<file path="src/rtl/uart_pkg.sv">
// Shared UART definitions for uart_tx and uart_rx.
//   uart_state_e      : FSM state encoding, common to both directions
//   UART_CLKS_PER_BIT : default clk_3125 cycles per serial bit (~115200 baud)
//   UART_DATA_BITS    : payload bits per frame
//   UART_FRAME_BITS   : start + data + parity + stop
//   uart_even_parity  : parity bit carried by each frame
package uart_pkg;

  typedef enum logic [2:0] {
    StIdle   = 3'b000,
    StStart  = 3'b001,
    StData   = 3'b010,
    StParity = 3'b011,
    StStop   = 3'b100
  } uart_state_e;

  localparam int unsigned UART_CLKS_PER_BIT = 27;
  localparam int unsigned UART_DATA_BITS    = 8;
  localparam int unsigned UART_FRAME_BITS   = 11;

  function automatic logic uart_even_parity(input logic [UART_DATA_BITS-1:0] d);
    return ^d;
  endfunction

endpackage

</file>
<file path="src/rtl/uart_tx_fifo.sv">
// Circular byte FIFO buffering bytes ahead of the UART transmitter.
// Only instantiated when UART_TX_FIFO_EN is defined.
// Ports:
//   clk_3125 : clock
//   rst_n    : asynchronous active-low reset (empties the FIFO)
//   push     : write din (ignored while full)
//   din      : byte to write
//   pop      : drop the head entry (ignored while empty)
//   dout     : head entry, valid while !empty
//   empty    : no entries
//   full     : DEPTH entries held
module uart_tx_fifo
  import uart_pkg::*;
#(
  parameter int unsigned DEPTH = 4
) (
  input  logic                      clk_3125,
  input  logic                      rst_n,
  input  logic                      push,
  input  logic [UART_DATA_BITS-1:0] din,
  input  logic                      pop,
  output logic [UART_DATA_BITS-1:0] dout,
  output logic                      empty,
  output logic                      full
);

  localparam int unsigned PtrW = $clog2(DEPTH);
  localparam logic [PtrW:0] FullCount = (PtrW + 1)'(DEPTH);

  logic [UART_DATA_BITS-1:0] mem_q [DEPTH];
  logic [PtrW-1:0]           wr_ptr_q, rd_ptr_q;
  logic [PtrW:0]             count_q;
  logic                      do_push, do_pop;

  assign do_push = push && !full;
  assign do_pop  = pop && !empty;
  assign empty   = (count_q == '0);
  assign full    = (count_q == FullCount);
  assign dout    = mem_q[rd_ptr_q];

  // Storage needs no reset: the pointers alone define what is valid.
  always_ff @(posedge clk_3125) begin
    if (do_push) begin
      mem_q[wr_ptr_q] <= din;
    end
  end

  // DEPTH is a power of two, so the pointers wrap by plain overflow.
  always_ff @(posedge clk_3125 or negedge rst_n) begin
    if (!rst_n) begin
      wr_ptr_q <= '0;
      rd_ptr_q <= '0;
      count_q  <= '0;
    end else begin
      if (do_push) begin
        wr_ptr_q <= wr_ptr_q + PtrW'(1);
      end
      if (do_pop) begin
        rd_ptr_q <= rd_ptr_q + PtrW'(1);
      end
      if (do_push && !do_pop) begin
        count_q <= count_q + (PtrW + 1)'(1);
      end else if (do_pop && !do_push) begin
        count_q <= count_q - (PtrW + 1)'(1);
      end
    end
  end

endmodule

</file>
<file path="src/rtl/uart_tx.sv">
// UART transmitter: start(0), 8 data bits MSB-first, even parity, stop(1),
// each bit CLKS_PER_BIT clocks. Bytes are buffered so frames run back-to-back.
// Build option: define UART_TX_FIFO_EN for a FIFO_DEPTH-entry byte FIFO;
// otherwise a single holding register plus full flag is used.
// Ports:
//   clk_3125 : 3.125 MHz clock
//   rst_n    : asynchronous active-low reset; aborts any frame, drops buffered bytes
//   tx_data  : byte to send, taken when tx_valid && tx_ready
//   tx_valid : upstream has a byte
//   tx_ready : buffer can take a byte (from registered state only)
//   tx       : serial line, idle high, registered
//   tx_busy  : high for every clock of a frame on tx
//   tx_done  : one-clock pulse on the last clock of each stop bit
module uart_tx
  import uart_pkg::*;
#(
  parameter int unsigned CLKS_PER_BIT = UART_CLKS_PER_BIT,
  parameter int unsigned FIFO_DEPTH   = 4
) (
  input  logic                      clk_3125,
  input  logic                      rst_n,
  input  logic [UART_DATA_BITS-1:0] tx_data,
  input  logic                      tx_valid,
  output logic                      tx_ready,
  output logic                      tx,
  output logic                      tx_busy,
  output logic                      tx_done
);

  localparam int unsigned CntW = 6;
  localparam logic [CntW-1:0] BaudLast = CntW'(CLKS_PER_BIT - 1);
  localparam logic [2:0] BitIdxFirst = 3'(UART_DATA_BITS - 1);

  if (CLKS_PER_BIT < 4 || CLKS_PER_BIT > 63) begin : g_bad_clks_per_bit
    $error("uart_tx: CLKS_PER_BIT must be within 4..63");
  end
  if (FIFO_DEPTH < 2 || (FIFO_DEPTH & (FIFO_DEPTH - 1)) != 0) begin : g_bad_fifo_depth
    $error("uart_tx: FIFO_DEPTH must be a power of two >= 2");
  end

  uart_state_e               state_q;
  logic [CntW-1:0]           baud_cnt_q;
  logic [2:0]                bit_idx_q;
  logic [UART_DATA_BITS-1:0] shift_q;
  logic                      par_q;
  logic                      baud_last;
  logic                      line_bit;

  logic                      buf_push, buf_pop, buf_empty, buf_full;
  logic [UART_DATA_BITS-1:0] buf_dout;

  assign tx_ready  = !buf_full;
  assign buf_push  = tx_valid && tx_ready;
  assign baud_last = (baud_cnt_q == BaudLast);
  // Pop from IDLE, or on the final stop clock so the next start follows with no gap.
  assign buf_pop   = !buf_empty &&
                     ((state_q == StIdle) || ((state_q == StStop) && baud_last));

`ifdef UART_TX_FIFO_EN
  uart_tx_fifo #(
    .DEPTH (FIFO_DEPTH)
  ) u_fifo (
    .clk_3125 (clk_3125),
    .rst_n    (rst_n),
    .push     (buf_push),
    .din      (tx_data),
    .pop      (buf_pop),
    .dout     (buf_dout),
    .empty    (buf_empty),
    .full     (buf_full)
  );
`else
  logic [UART_DATA_BITS-1:0] hold_q;
  logic                      full_q;

  // Push needs !full and pop needs full, so they never coincide here.
  always_ff @(posedge clk_3125 or negedge rst_n) begin
    if (!rst_n) begin
      hold_q <= '0;
      full_q <= 1'b0;
    end else if (buf_push) begin
      hold_q <= tx_data;
      full_q <= 1'b1;
    end else if (buf_pop) begin
      full_q <= 1'b0;
    end
  end

  assign buf_dout  = hold_q;
  assign buf_full  = full_q;
  assign buf_empty = !full_q;
`endif

  // Line level implied by the state being left at this edge.
  always_comb begin
    line_bit = 1'b1;
    unique case (state_q)
      StIdle:   line_bit = 1'b1;
      StStart:  line_bit = 1'b0;
      StData:   line_bit = shift_q[bit_idx_q];
      StParity: line_bit = par_q;
      StStop:   line_bit = 1'b1;
      default:  line_bit = 1'b1;
    endcase
  end

  // Outputs are registered from the current state, so tx/tx_busy/tx_done trail
  // the state register by one clock; this is the second clock of accept-to-start.
  always_ff @(posedge clk_3125 or negedge rst_n) begin
    if (!rst_n) begin
      state_q    <= StIdle;
      baud_cnt_q <= '0;
      bit_idx_q  <= '0;
      shift_q    <= '0;
      par_q      <= 1'b0;
      tx         <= 1'b1;
      tx_busy    <= 1'b0;
      tx_done    <= 1'b0;
    end else begin
      tx      <= line_bit;
      tx_busy <= (state_q != StIdle);
      tx_done <= (state_q == StStop) && baud_last;

      unique case (state_q)
        StIdle: begin
          if (buf_pop) begin
            shift_q    <= buf_dout;
            par_q      <= uart_even_parity(buf_dout);
            baud_cnt_q <= '0;
            state_q    <= StStart;
          end
        end
        StStart: begin
          if (baud_last) begin
            baud_cnt_q <= '0;
            bit_idx_q  <= BitIdxFirst;
            state_q    <= StData;
          end else begin
            baud_cnt_q <= baud_cnt_q + CntW'(1);
          end
        end
        StData: begin
          if (baud_last) begin
            baud_cnt_q <= '0;
            if (bit_idx_q == 3'd0) begin
              state_q <= StParity;
            end else begin
              bit_idx_q <= bit_idx_q - 3'd1;
            end
          end else begin
            baud_cnt_q <= baud_cnt_q + CntW'(1);
          end
        end
        StParity: begin
          if (baud_last) begin
            baud_cnt_q <= '0;
            state_q    <= StStop;
          end else begin
            baud_cnt_q <= baud_cnt_q + CntW'(1);
          end
        end
        StStop: begin
          if (baud_last) begin
            baud_cnt_q <= '0;
            if (buf_pop) begin
              shift_q <= buf_dout;
              par_q   <= uart_even_parity(buf_dout);
              state_q <= StStart;
            end else begin
              state_q <= StIdle;
            end
          end else begin
            baud_cnt_q <= baud_cnt_q + CntW'(1);
          end
        end
        default: begin
          baud_cnt_q <= '0;
          state_q    <= StIdle;
        end
      endcase
    end
  end

endmodule

</file>
<file path="config.mk">
export PLATFORM = ihp-sg13g2
export DESIGN_NAME = uart_tx
export DESIGN_NICKNAME = d
export VERILOG_FILES = /design/src/rtl/uart_pkg.sv /design/src/rtl/uart_tx_fifo.sv /design/src/rtl/uart_tx.sv
export SDC_FILE = /design/constraint.sdc
export NUM_CORES = 1
export LEC_CHECK = 0
export BUFFER_PORTS_ARGS = -buffer_cell sg13g2_buf_2
export CORE_ASPECT_RATIO = 0.75
export CORE_MARGIN = 25
export CORE_UTILIZATION = 45
export DETAILED_ROUTE_END_ITERATION = 8
export MAX_ROUTING_LAYER = Metal4
export PLACE_DENSITY = 0.68
export SYNTH_ARGS = -nofsm -noshare
export SYNTH_HDL_FRONTEND = slang
export SYNTH_HIERARCHICAL = 1
export SYNTH_SLANG_ARGS = --single-unit
</file>
<file path="constraint.sdc">
create_clock -name clk_3125 -period 1.5 [get_ports clk_3125]
set_clock_uncertainty 0.05 [all_clocks]
set_input_delay 0.225 -clock clk_3125 [delete_from_list [all_inputs] [get_ports clk_3125]]
set_output_delay 0.225 -clock clk_3125 [all_outputs]
set_load 0.01 [all_outputs]
</file>
==> run summary, run 1 <==
clk slew on worst S/H paths: 0.04 ns
Startpoint Class: flip-flop
fin. max-slew vios: 0
most frequent cells in the layout: dfrbpq_1, mux2_1, buf_2
Die Span Y: 120 um
register area: 0.00162 mm^2
Synth Net Count: 151
die area: 0.0171 mm^2
I/O Buffers: 14
num rows: 18
WP data arrival: 1.35 ns
f_max: 772 MHz
fin crit share: 86.3%
area of the core: 0.00630 mm^2
GPL Wtd Cong: 0.562
Critical Path RT: 1.55 ns
# DRC: 0
Worst Setup Path Type: reg2reg
Max-cap violations: 0
Worst setup EP type: flip-flop
grt total ovfl: 0
Initial Utilization: 46.4%
DR WL/cell: 24.5 um
main combinational cell family by area after synthesis: multiplexers
Slew @ Worst Pin: 0.296 ns
Finished Core Util: 51.6%
Max FO, Critical Path: 7
Fillers: 368
nets@finish: 182
share of layout cells above drive strength 1: 17.6%
Post CTS Setup Buffer Count: 0
Metal3 Usage GRT: 6.53%
critical path endpoint: shift_q[5]
Syn Std Cell Area: 0.00292 mm^2
simple-gate share of the synthesized area: 14.1%
XOR/XNOR Fraction of Synth Area: 5.96%
root buffer cell: buf_4
Most used DFF post-synth: dfrbpq_1
# clock sinks: 33
Total GRT Usage: 5.46%
clock latency on the worst-skew pair: 0.22 ns
Iter 0 DRT Violations: 64
# hold bufs at CTS: 0
initial antenna violation count: 0
Synth Instances: 140
post-synthesis mux area share: 14.5%
setup TNS: 0 ns
worst min-delay path category: in2reg
final wirelength: 4320 um
# setup viols final: 0
worst rel slew slack: 88.2%
Die W: 143 um
Placed Instance Area: 0.00308 mm^2
largest net degree at the start of global routing: 9
Routed Antenna Nets: 0
R2R depth: 5
CTS tree: done
detailed placement HPWL: 3370 um
Reg-to-Reg Start: baud_cnt_q[0]
GRT Metal4 Usage: 0%
most common cell after layout, fill and taps aside: dfrbpq_1
hold slack: 0.138 ns
compound-cell area share of the yosys netlist: 7.32%
htree depth: 3
first-pass GRT wire length: 7140 um
number of buffers created by CTS: 9
DRT Pass-1 Iters: 4
worst hold stages: 3
Top Usage Layer GRT: Metal2
P per Cell Area: 548 mW/mm^2
max-fanout violation count: 0
n_taps: 0
RR Endpoint: shift_q[5]
largest buffer count on any clock path: 2
sequential fraction of the synthesis area: 55.3%
CP Launch Point: baud_cnt_q[0]
Multi-input gate area: 0.00122 mm^2
Leak Pwr: 204 nW
RSZ-0062 raised after global routing: false
peak supply drop: 6760 uV
Register-to-Register Setup Slack: 0.21 ns
diodes inserted: 0
fin area: 0.00325 mm^2
final worst path period need: 1.29 ns
vias in the first global route: 1162
Seq cells post-synth: 33
Fin. Hold Viols: 0
Vias/cell: 6.26
Metal2 usage: 9.54%
Syn Area/Cell: 20.9 um^2
vias: 1101
Netlist cell types: 33
I/O Pins: 15
Post-CTS Resized: 0
Area growth, synth to finish: 11.1%
number of warnings issued by yosys: 3
status: completed
## registers in the layout (all words and copies together), names as in the netlist
register / cells
par_q: 1
buf_dout: 8
tx_busy: 1
state_q: 3
tx_done: 1
buf_full: 1
tx: 1
shift_q: 8
baud_cnt_q: 6
bit_idx_q: 3
## per-stage QoR
step	cells	setup WS, ns	power (mW)
CTS	176	0.201	1.79
floorplan	140	0.426	1.31
detailed placement	160	0.216	1.35
finish	176	0.205	1.78
global placement	160	0.255	1.34
global route	176	0.117	1.85
## cell usage after synthesis (2+ instances only)
cell type,instances,share of area [%]
nor3_1,4,1.2
nand2_1,7,1.7
and2_1,2,0.62
nand2b_1,2,0.62
or4_1,2,0.99
mux4_1,2,2.6
o21ai_1,7,2.2
buf_1,3,0.74
xnor2_1,6,3.0
and3_1,3,1.3
inv_1,7,1.3
mux2_1,18,11
nor2_1,8,2.0
xor2_1,6,3.0
a21oi_1,8,2.5
nand3_1,4,1.2
a21o_1,3,1.3
dfrbpq_1,33,55
## critical path: stages, from the launching register on
cell	delay, ns
dfrbpq_1	0.22
or2_2	0.17
or3_2	0.21
a21oi_2	0.20
buf_2	0.17
mux2_1	0.17
## how the worst min path moves through the flow
stage	start	to	slack, ns
4_1_cts	tx_valid	buf_full	0.12
5_1_grt	tx_data[7]	buf_dout[7]	0.12
3_5_place_dp	state_q[1]	state_q[2]	0.25
2_1_floorplan	bit_idx_q[0]	bit_idx_q[0]	0.23
3_3_place_gp	state_q[1]	state_q[2]	0.25
6_report	tx_valid	buf_full	0.14
## layout make-up
class / count / area share, %
inverter: 7 / 1.17
multi-input combinational: 96 / 37.7
clock buffer: 9 / 4.02
clock inverter: 7 / 1.17
timing repair buffer: 24 / 6.20
sequential: 33 / 49.7
## report_power, final
part	internal, mW	total [mW]	switching [mW]
sequential	1.21	1.23	0.0233
combinational	0.0612	0.0998	0.0386
clock	0.233	0.449	0.215
## metal layers
| metal | up-vias | wire length, um |
|---|---|---|
| Metal5 | - | 0 |
| Metal4 | 0 | 100 |
| Metal3 | 12 | 2080 |
| Metal2 | 501 | 2130 |
| Metal1 | 588 | - |
## cell families (layout without fill, tap and decap cells)
| family | count (synthesis) | after routing |
|---|---|---|
| compound gates | 21 | 21 |
| buf+inv | 11 | 47 |
| mux | 21 | 21 |
| simple gates | 42 | 42 |
| xor+xnor | 12 | 12 |
| flops | 33 | 33 |
Power figures use the tool's default switching activity.
==> inputs of run 2 (changes only) <==
Settings changed: CELL_PAD_IN_SITES_DETAIL_PLACEMENT set to 1, CELL_PAD_IN_SITES_GLOBAL_PLACEMENT set to 1, PLACE_DENSITY 0.68 to 0.78.
==> run 2 against run 1 <==
Compared with the run above: global-route usage grew 0.30 points; clock power is 1% higher; hold slack better by 0.0034 ns; power up 0.54%; final cell count is 0.57% lower; register-to-register slack better by 0.05 ns; largest cell class unchanged.
==> run summary, run 2 (synthesis results as in run 1) <==
status: completed
Worst setup EP type: flip-flop
Post CTS Setup Buffer Count: 0 (unchanged)
Area growth, synth to finish: 10.9%
Pint: 1.50 mW (about the same)
P per Cell Area: 552 mW/mm^2 (+0.70%)
Die Span Y: 120 um (unchanged)
Top delay family on crit path: simple AND/OR/NAND/NOR gates
first-pass GRT wire length: 7800 um (+9.2%)
clock latency on the worst-skew pair: 0.22 ns (about the same)
Post-CTS Resized: 0 (unchanged)
register area: 0.00162 mm^2 (unchanged)
I/O Buffers: 14 (unchanged)
Startpoint Class: flip-flop
fin cells: 175 (-0.57%)
initial antenna violation count: 0 (unchanged)
switching share of total power: 16.0% (+0.44 points)
final worst path period need: 1.25 ns (-0.0452 ns)
most common cell after layout, fill and taps aside: dfrbpq_1
Leak Pwr: 194 nW (-5.1%)
root buffer cell: buf_4
RR Endpoint: shift_q[2]
f_max: 800 MHz (+3.6%)
DR WL/cell: 27.1 um (+10%)
htree depth: 3 (unchanged)
# clock sinks: 33 (unchanged)
Max FO, Critical Path: 8 (+1)
die area: 0.0171 mm^2 (unchanged)
share of layout cells above drive strength 1: 18.3% (+0.67 points)
Comb power frac: 5.7% (about the same)
number of buffers created by CTS: 9 (unchanged)
RSZ-0062 raised after global routing: false
max incr delay on CP: 0.22 ns (about the same)
Setup WS pre-CTS: 0.259 ns (+0.0430 ns)
DRT Pass-1 Iters: 4 (unchanged)
DP Cell Count: 159 (-0.63%)
largest buffer count on any clock path: 2 (unchanged)
Routed Antenna Nets: 0 (unchanged)
worst rel slew slack: 88.2% (about the same)
diodes inserted: 0 (unchanged)
final wirelength: 4730 um (+9.7%)
num rows: 18 (unchanged)
Max-cap violations: 0 (unchanged)
I/O Pins: 15 (unchanged)
grt total ovfl: 0 (unchanged)
Initial Utilization: 46.4% (unchanged)
worst path bufs/invs: 1 (unchanged)
Die W: 143 um (unchanged)
vias: 1090 (-1.0%)
total power: 1.79 mW (+0.54%)
GPL Wtd Cong: 0.564 (+0.27%)
crit path cell chain: or2_2 > or3_2 > a21oi_2 > buf_2 > mux2_1
Total GRT Usage: 5.76% (+0.30 points)
Hold Startpoint: tx_data[4]
setup TNS: 0 ns (unchanged)
Metal2 wire length: 2450 um (+15%)
CP max stage cell: dfrbpq_1
# setup viols final: 0 (unchanged)
Seq pwr share: 69.0% (-0.2 points)
Finished Core Util: 51.5% (-0.086 points)
hold slack: 0.141 ns (+0.00336 ns)
Metal4 Wirelength: 7 um (-93%)
nets@finish: 181 (-0.55%)
Vias/cell: 6.23 (-0.43%)
hold path endpoint: buf_dout[4]
largest net degree at the start of global routing: 9 (unchanged)
worst min-delay path category: in2reg
# DRC: 0 (unchanged)
Placed Instance Area: 0.00308 mm^2 (-0.18%)
Clock power frac: 25.3% (about the same)
Critical Path RT: 1.56 ns (about the same)
WP depth: 5 (unchanged)
Setup WS post-layout: 0.251 ns (+0.0452 ns)
R2R depth: 5 (unchanged)
Reg-to-Reg Start: baud_cnt_q[0]
fin area: 0.00324 mm^2 (-0.17%)
Worst Setup Path Type: reg2reg
# hold bufs at CTS: 0 (unchanged)
vias in the first global route: 1237 (+6.5%)
Register-to-Register Setup Slack: 0.25 ns (+0.05 ns)
Slew @ Worst Pin: 0.296 ns (+0.000288 ns)
most frequent cells in the layout: dfrbpq_1, mux2_1, buf_2
area of the core: 0.00630 mm^2 (unchanged)
max-fanout violation count: 0 (unchanged)
Fillers: 403 (+9.5%)
Fin. Hold Viols: 0 (unchanged)
WP data arrival: 1.31 ns (-0.04 ns)
fin. max-slew vios: 0 (unchanged)
n_taps: 0 (unchanged)
Iter 0 DRT Violations: 22 (-66%)
P_sw: 0.287 mW (+3.4%)
peak supply drop: 2420 uV (-64%)
fin crit share: 83.3% (-3.0 points)
clk slew on worst S/H paths: 0.04 ns (about the same)
Multi-input gate area: 0.00122 mm^2 (unchanged)
worst hold stages: 2 (-1)
CTS tree: done
WL Metal3: 2280 um (+9.4%)
detailed placement HPWL: 3730 um (+11%)
[run 2: cell types whose count changed in the layout (fill, tap and decap cells not counted), sizes merged]
cell  change
buf       -1
[run 2: area by class of cell]
class | instances | share of cell area (%)
multi-input combinational | 96 | 37.8
timing repair buffer | 23 | 6.04
sequential | 33 | 49.8
inverter | 7 | 1.17
clock buffer | 9 | 4.03
clock inverter | 7 | 1.17
[run 2: power by group through the flow]
stage / Sequential (mW) / Combinational, mW / Clock (mW)
2_1_floorplan: 1.24 / 0.0700 / 0
3_3_place_gp: 1.24 / 0.0968 / 0
3_5_place_dp: 1.25 / 0.101 / 0
4_1_cts: 1.24 / 0.103 / 0.467
5_1_grt: 1.24 / 0.111 / 0.507
6_report: 1.23 / 0.102 / 0.454
[run 2: worst max-delay path by stage]
| stage | from | end |
|---|---|---|
| after global routing | baud_cnt_q[0] | shift_q[3] |
| after detailed placement | baud_cnt_q[0] | shift_q[5] |
| after CTS | baud_cnt_q[0] | shift_q[5] |
| after floorplan | baud_cnt_q[0] | shift_q[0] |
| final | baud_cnt_q[0] | shift_q[2] |
| after global placement | baud_cnt_q[0] | shift_q[4] |
[run 2: per-layer routing]
metal   GRT usage [%]  part of all wire, %
Metal5              -                    0
Metal4              0                 0.15
Metal3           7.28                   48
Metal2           9.54                   52
==> inputs of run 3 (changes only) <==
Clock period 1.5 ns to 1.3 ns, I/O delays scaled along.
==> run 3 against run 2 <==
Compared with the run above: global-route usage up 0.31 points; die area is the same; non-clock buffer count grew 1; core utilization increased by 0.23 points.
==> run summary, run 3 (synthesis results as in run 1) <==
initial antenna violation count: 0 (unchanged)
status: completed
vias in the first global route: 1248 (+0.89%)
DR WL/cell: 27.9 um (+3.1%)
Die Span Y: 120 um (unchanged)
Pint: 1.73 mW (+15%)
area of the core: 0.00630 mm^2 (unchanged)
# setup viols final: 0 (unchanged)
n_taps: 0 (unchanged)
P per Cell Area: 633 mW/mm^2 (+15%)
die area: 0.0171 mm^2 (unchanged)
most frequent cells in the layout: dfrbpq_1, mux2_1, buf_2
Slew @ Worst Pin: 0.292 ns (-0.00414 ns)
grt total ovfl: 0 (unchanged)
Die W: 143 um (unchanged)
I/O Buffers: 14 (unchanged)
setup TNS: 0 ns (unchanged)
Worst Setup Path Type: reg2reg
CTS tree: done
f_max: 818 MHz (+2.2%)
fin. max-slew vios: 0 (unchanged)
first-pass GRT wire length: 7940 um (+1.8%)
num rows: 18 (unchanged)
Seq pwr share: 69.2% (+0.2 points)
Leak Pwr: 192 nW (-1.0%)
vias: 1105 (+1.4%)
nets@finish: 182 (+0.55%)
Fillers: 405 (+0.50%)
I/O Pins: 15 (unchanged)
Iter 0 DRT Violations: 53 (+140%)
largest net degree at the start of global routing: 9 (unchanged)
Max FO, Critical Path: 8 (unchanged)
Post-CTS Resized: 0 (unchanged)
Max-cap violations: 0 (unchanged)
diodes inserted: 0 (unchanged)
number of buffers created by CTS: 9 (unchanged)
Routed Antenna Nets: 0 (unchanged)
RSZ-0062 raised after global routing: false
Initial Utilization: 46.4% (unchanged)
GPL Wtd Cong: 0.563 (-0.16%)
DRT Pass-1 Iters: 4 (unchanged)
Worst setup EP type: flip-flop
Clock power frac: 25.2% (about the same)
Comb power frac: 5.6% (about the same)
Post CTS Setup Buffer Count: 0 (unchanged)
# hold bufs at CTS: 0 (unchanged)
peak supply drop: 4470 uV (+85%)
Vias/cell: 6.28 (+0.80%)
worst min-delay path category: in2reg
P_sw: 0.327 mW (+14%)
share of layout cells above drive strength 1: 18.8% (+0.46 points)
# clock sinks: 33 (unchanged)
root buffer cell: buf_4
clk slew on worst S/H paths: 0.04 ns (about the same)
fin crit share: 94.0% (+11 points)
Area growth, synth to finish: 11.4%
WP data arrival: 1.28 ns (-0.03 ns)
most common cell after layout, fill and taps aside: dfrbpq_1
detailed placement HPWL: 3770 um (+1.2%)
htree depth: 3 (unchanged)
largest buffer count on any clock path: 2 (unchanged)
worst rel slew slack: 88.4% (+0.17 points)
hold slack: 0.108 ns (-0.0328 ns)
final wirelength: 4910 um (+3.7%)
Critical Path RT: 1.35 ns (-0.21 ns)
switching share of total power: 15.9% (-0.15 points)
Startpoint Class: flip-flop
Total GRT Usage: 6.08% (+0.31 points)
final worst path period need: 1.22 ns (-0.0275 ns)
clock latency on the worst-skew pair: 0.22 ns (about the same)
max-fanout violation count: 0 (unchanged)
Fin. Hold Viols: 0 (unchanged)
# DRC: 0 (unchanged)
run 3: changes by cell type in the layout (fill, tap and decap cells not counted):
cell / change
buf_4: +1
run 3: metrics by stage:
stage | area, um^2 | worst slack (ns) | util, % | std cells | power (mW)
floorplan | 2920 | 0.226 | - | 140 | 1.51
global placement | 3090 | 0.132 | 49.0 | 160 | 1.55
detailed placement | 3090 | 0.0852 | 49.0 | 160 | 1.56
CTS | 3260 | 0.0644 | 51.7 | 176 | 2.08
global route | 3260 | 0.000930 | 51.7 | 176 | 2.15
finish | 3260 | 0.0781 | 51.7 | 176 | 2.06
run 3: critical path, stage by stage, from the launching register on:
cell and delay (ns):
dfrbpq_1 0.22, or2_2 0.17, or3_2 0.21, a21oi_2 0.13, buf_4 0.16, mux2_1 0.17
run 3: final timing paths:
| check | from | end | slack [ns] | cells past startpoint |
|---|---|---|---|---|
| worst max-delay path | baud_cnt_q[0] | shift_q[7] | 0.08 | 5 |
| worst min-delay path | tx_valid | buf_full | 0.11 | 3 |
| worst max register to register | baud_cnt_q[0] | shift_q[7] | 0.08 | 5 |
| worst min register to register | shift_q[4] | shift_q[4] | 0.27 | 1 |
| max in group asynchronous | rst_n | buf_dout[6] | 0.68 | 3 |
| min in group asynchronous | rst_n | tx_busy | 0.18 | 1 |
run 3: power groups by stage:
stage / logic, mW / clock network [mW] / registers (mW)
floorplan: 0.0807 / 0 / 1.43
global placement: 0.112 / 0 / 1.44
detailed placement: 0.116 / 0 / 1.44
CTS: 0.117 / 0.537 / 1.43
global route: 0.129 / 0.589 / 1.43
finish: 0.115 / 0.519 / 1.43
run 3: area by class of cell:
class	instances	area, um^2	share of cell area (%)
clock buffers	9	131	4.01
clock inverters	7	38.1	1.17
inverters	7	38.1	1.17
multi-input cells	96	1220	37.6
flip-flops and latches	33	1620	49.6
repair buffers	24	210	6.46
run 3: metal layers:
metal / routed length, um / vias up / GRT usage [%]
Metal1: - / 591 / -
Metal2: 2520 / 502 / 9.84
Metal3: 2330 / 12 / 7.85
Metal4: 55 / 0 / 0
Metal5: 0 / - / -
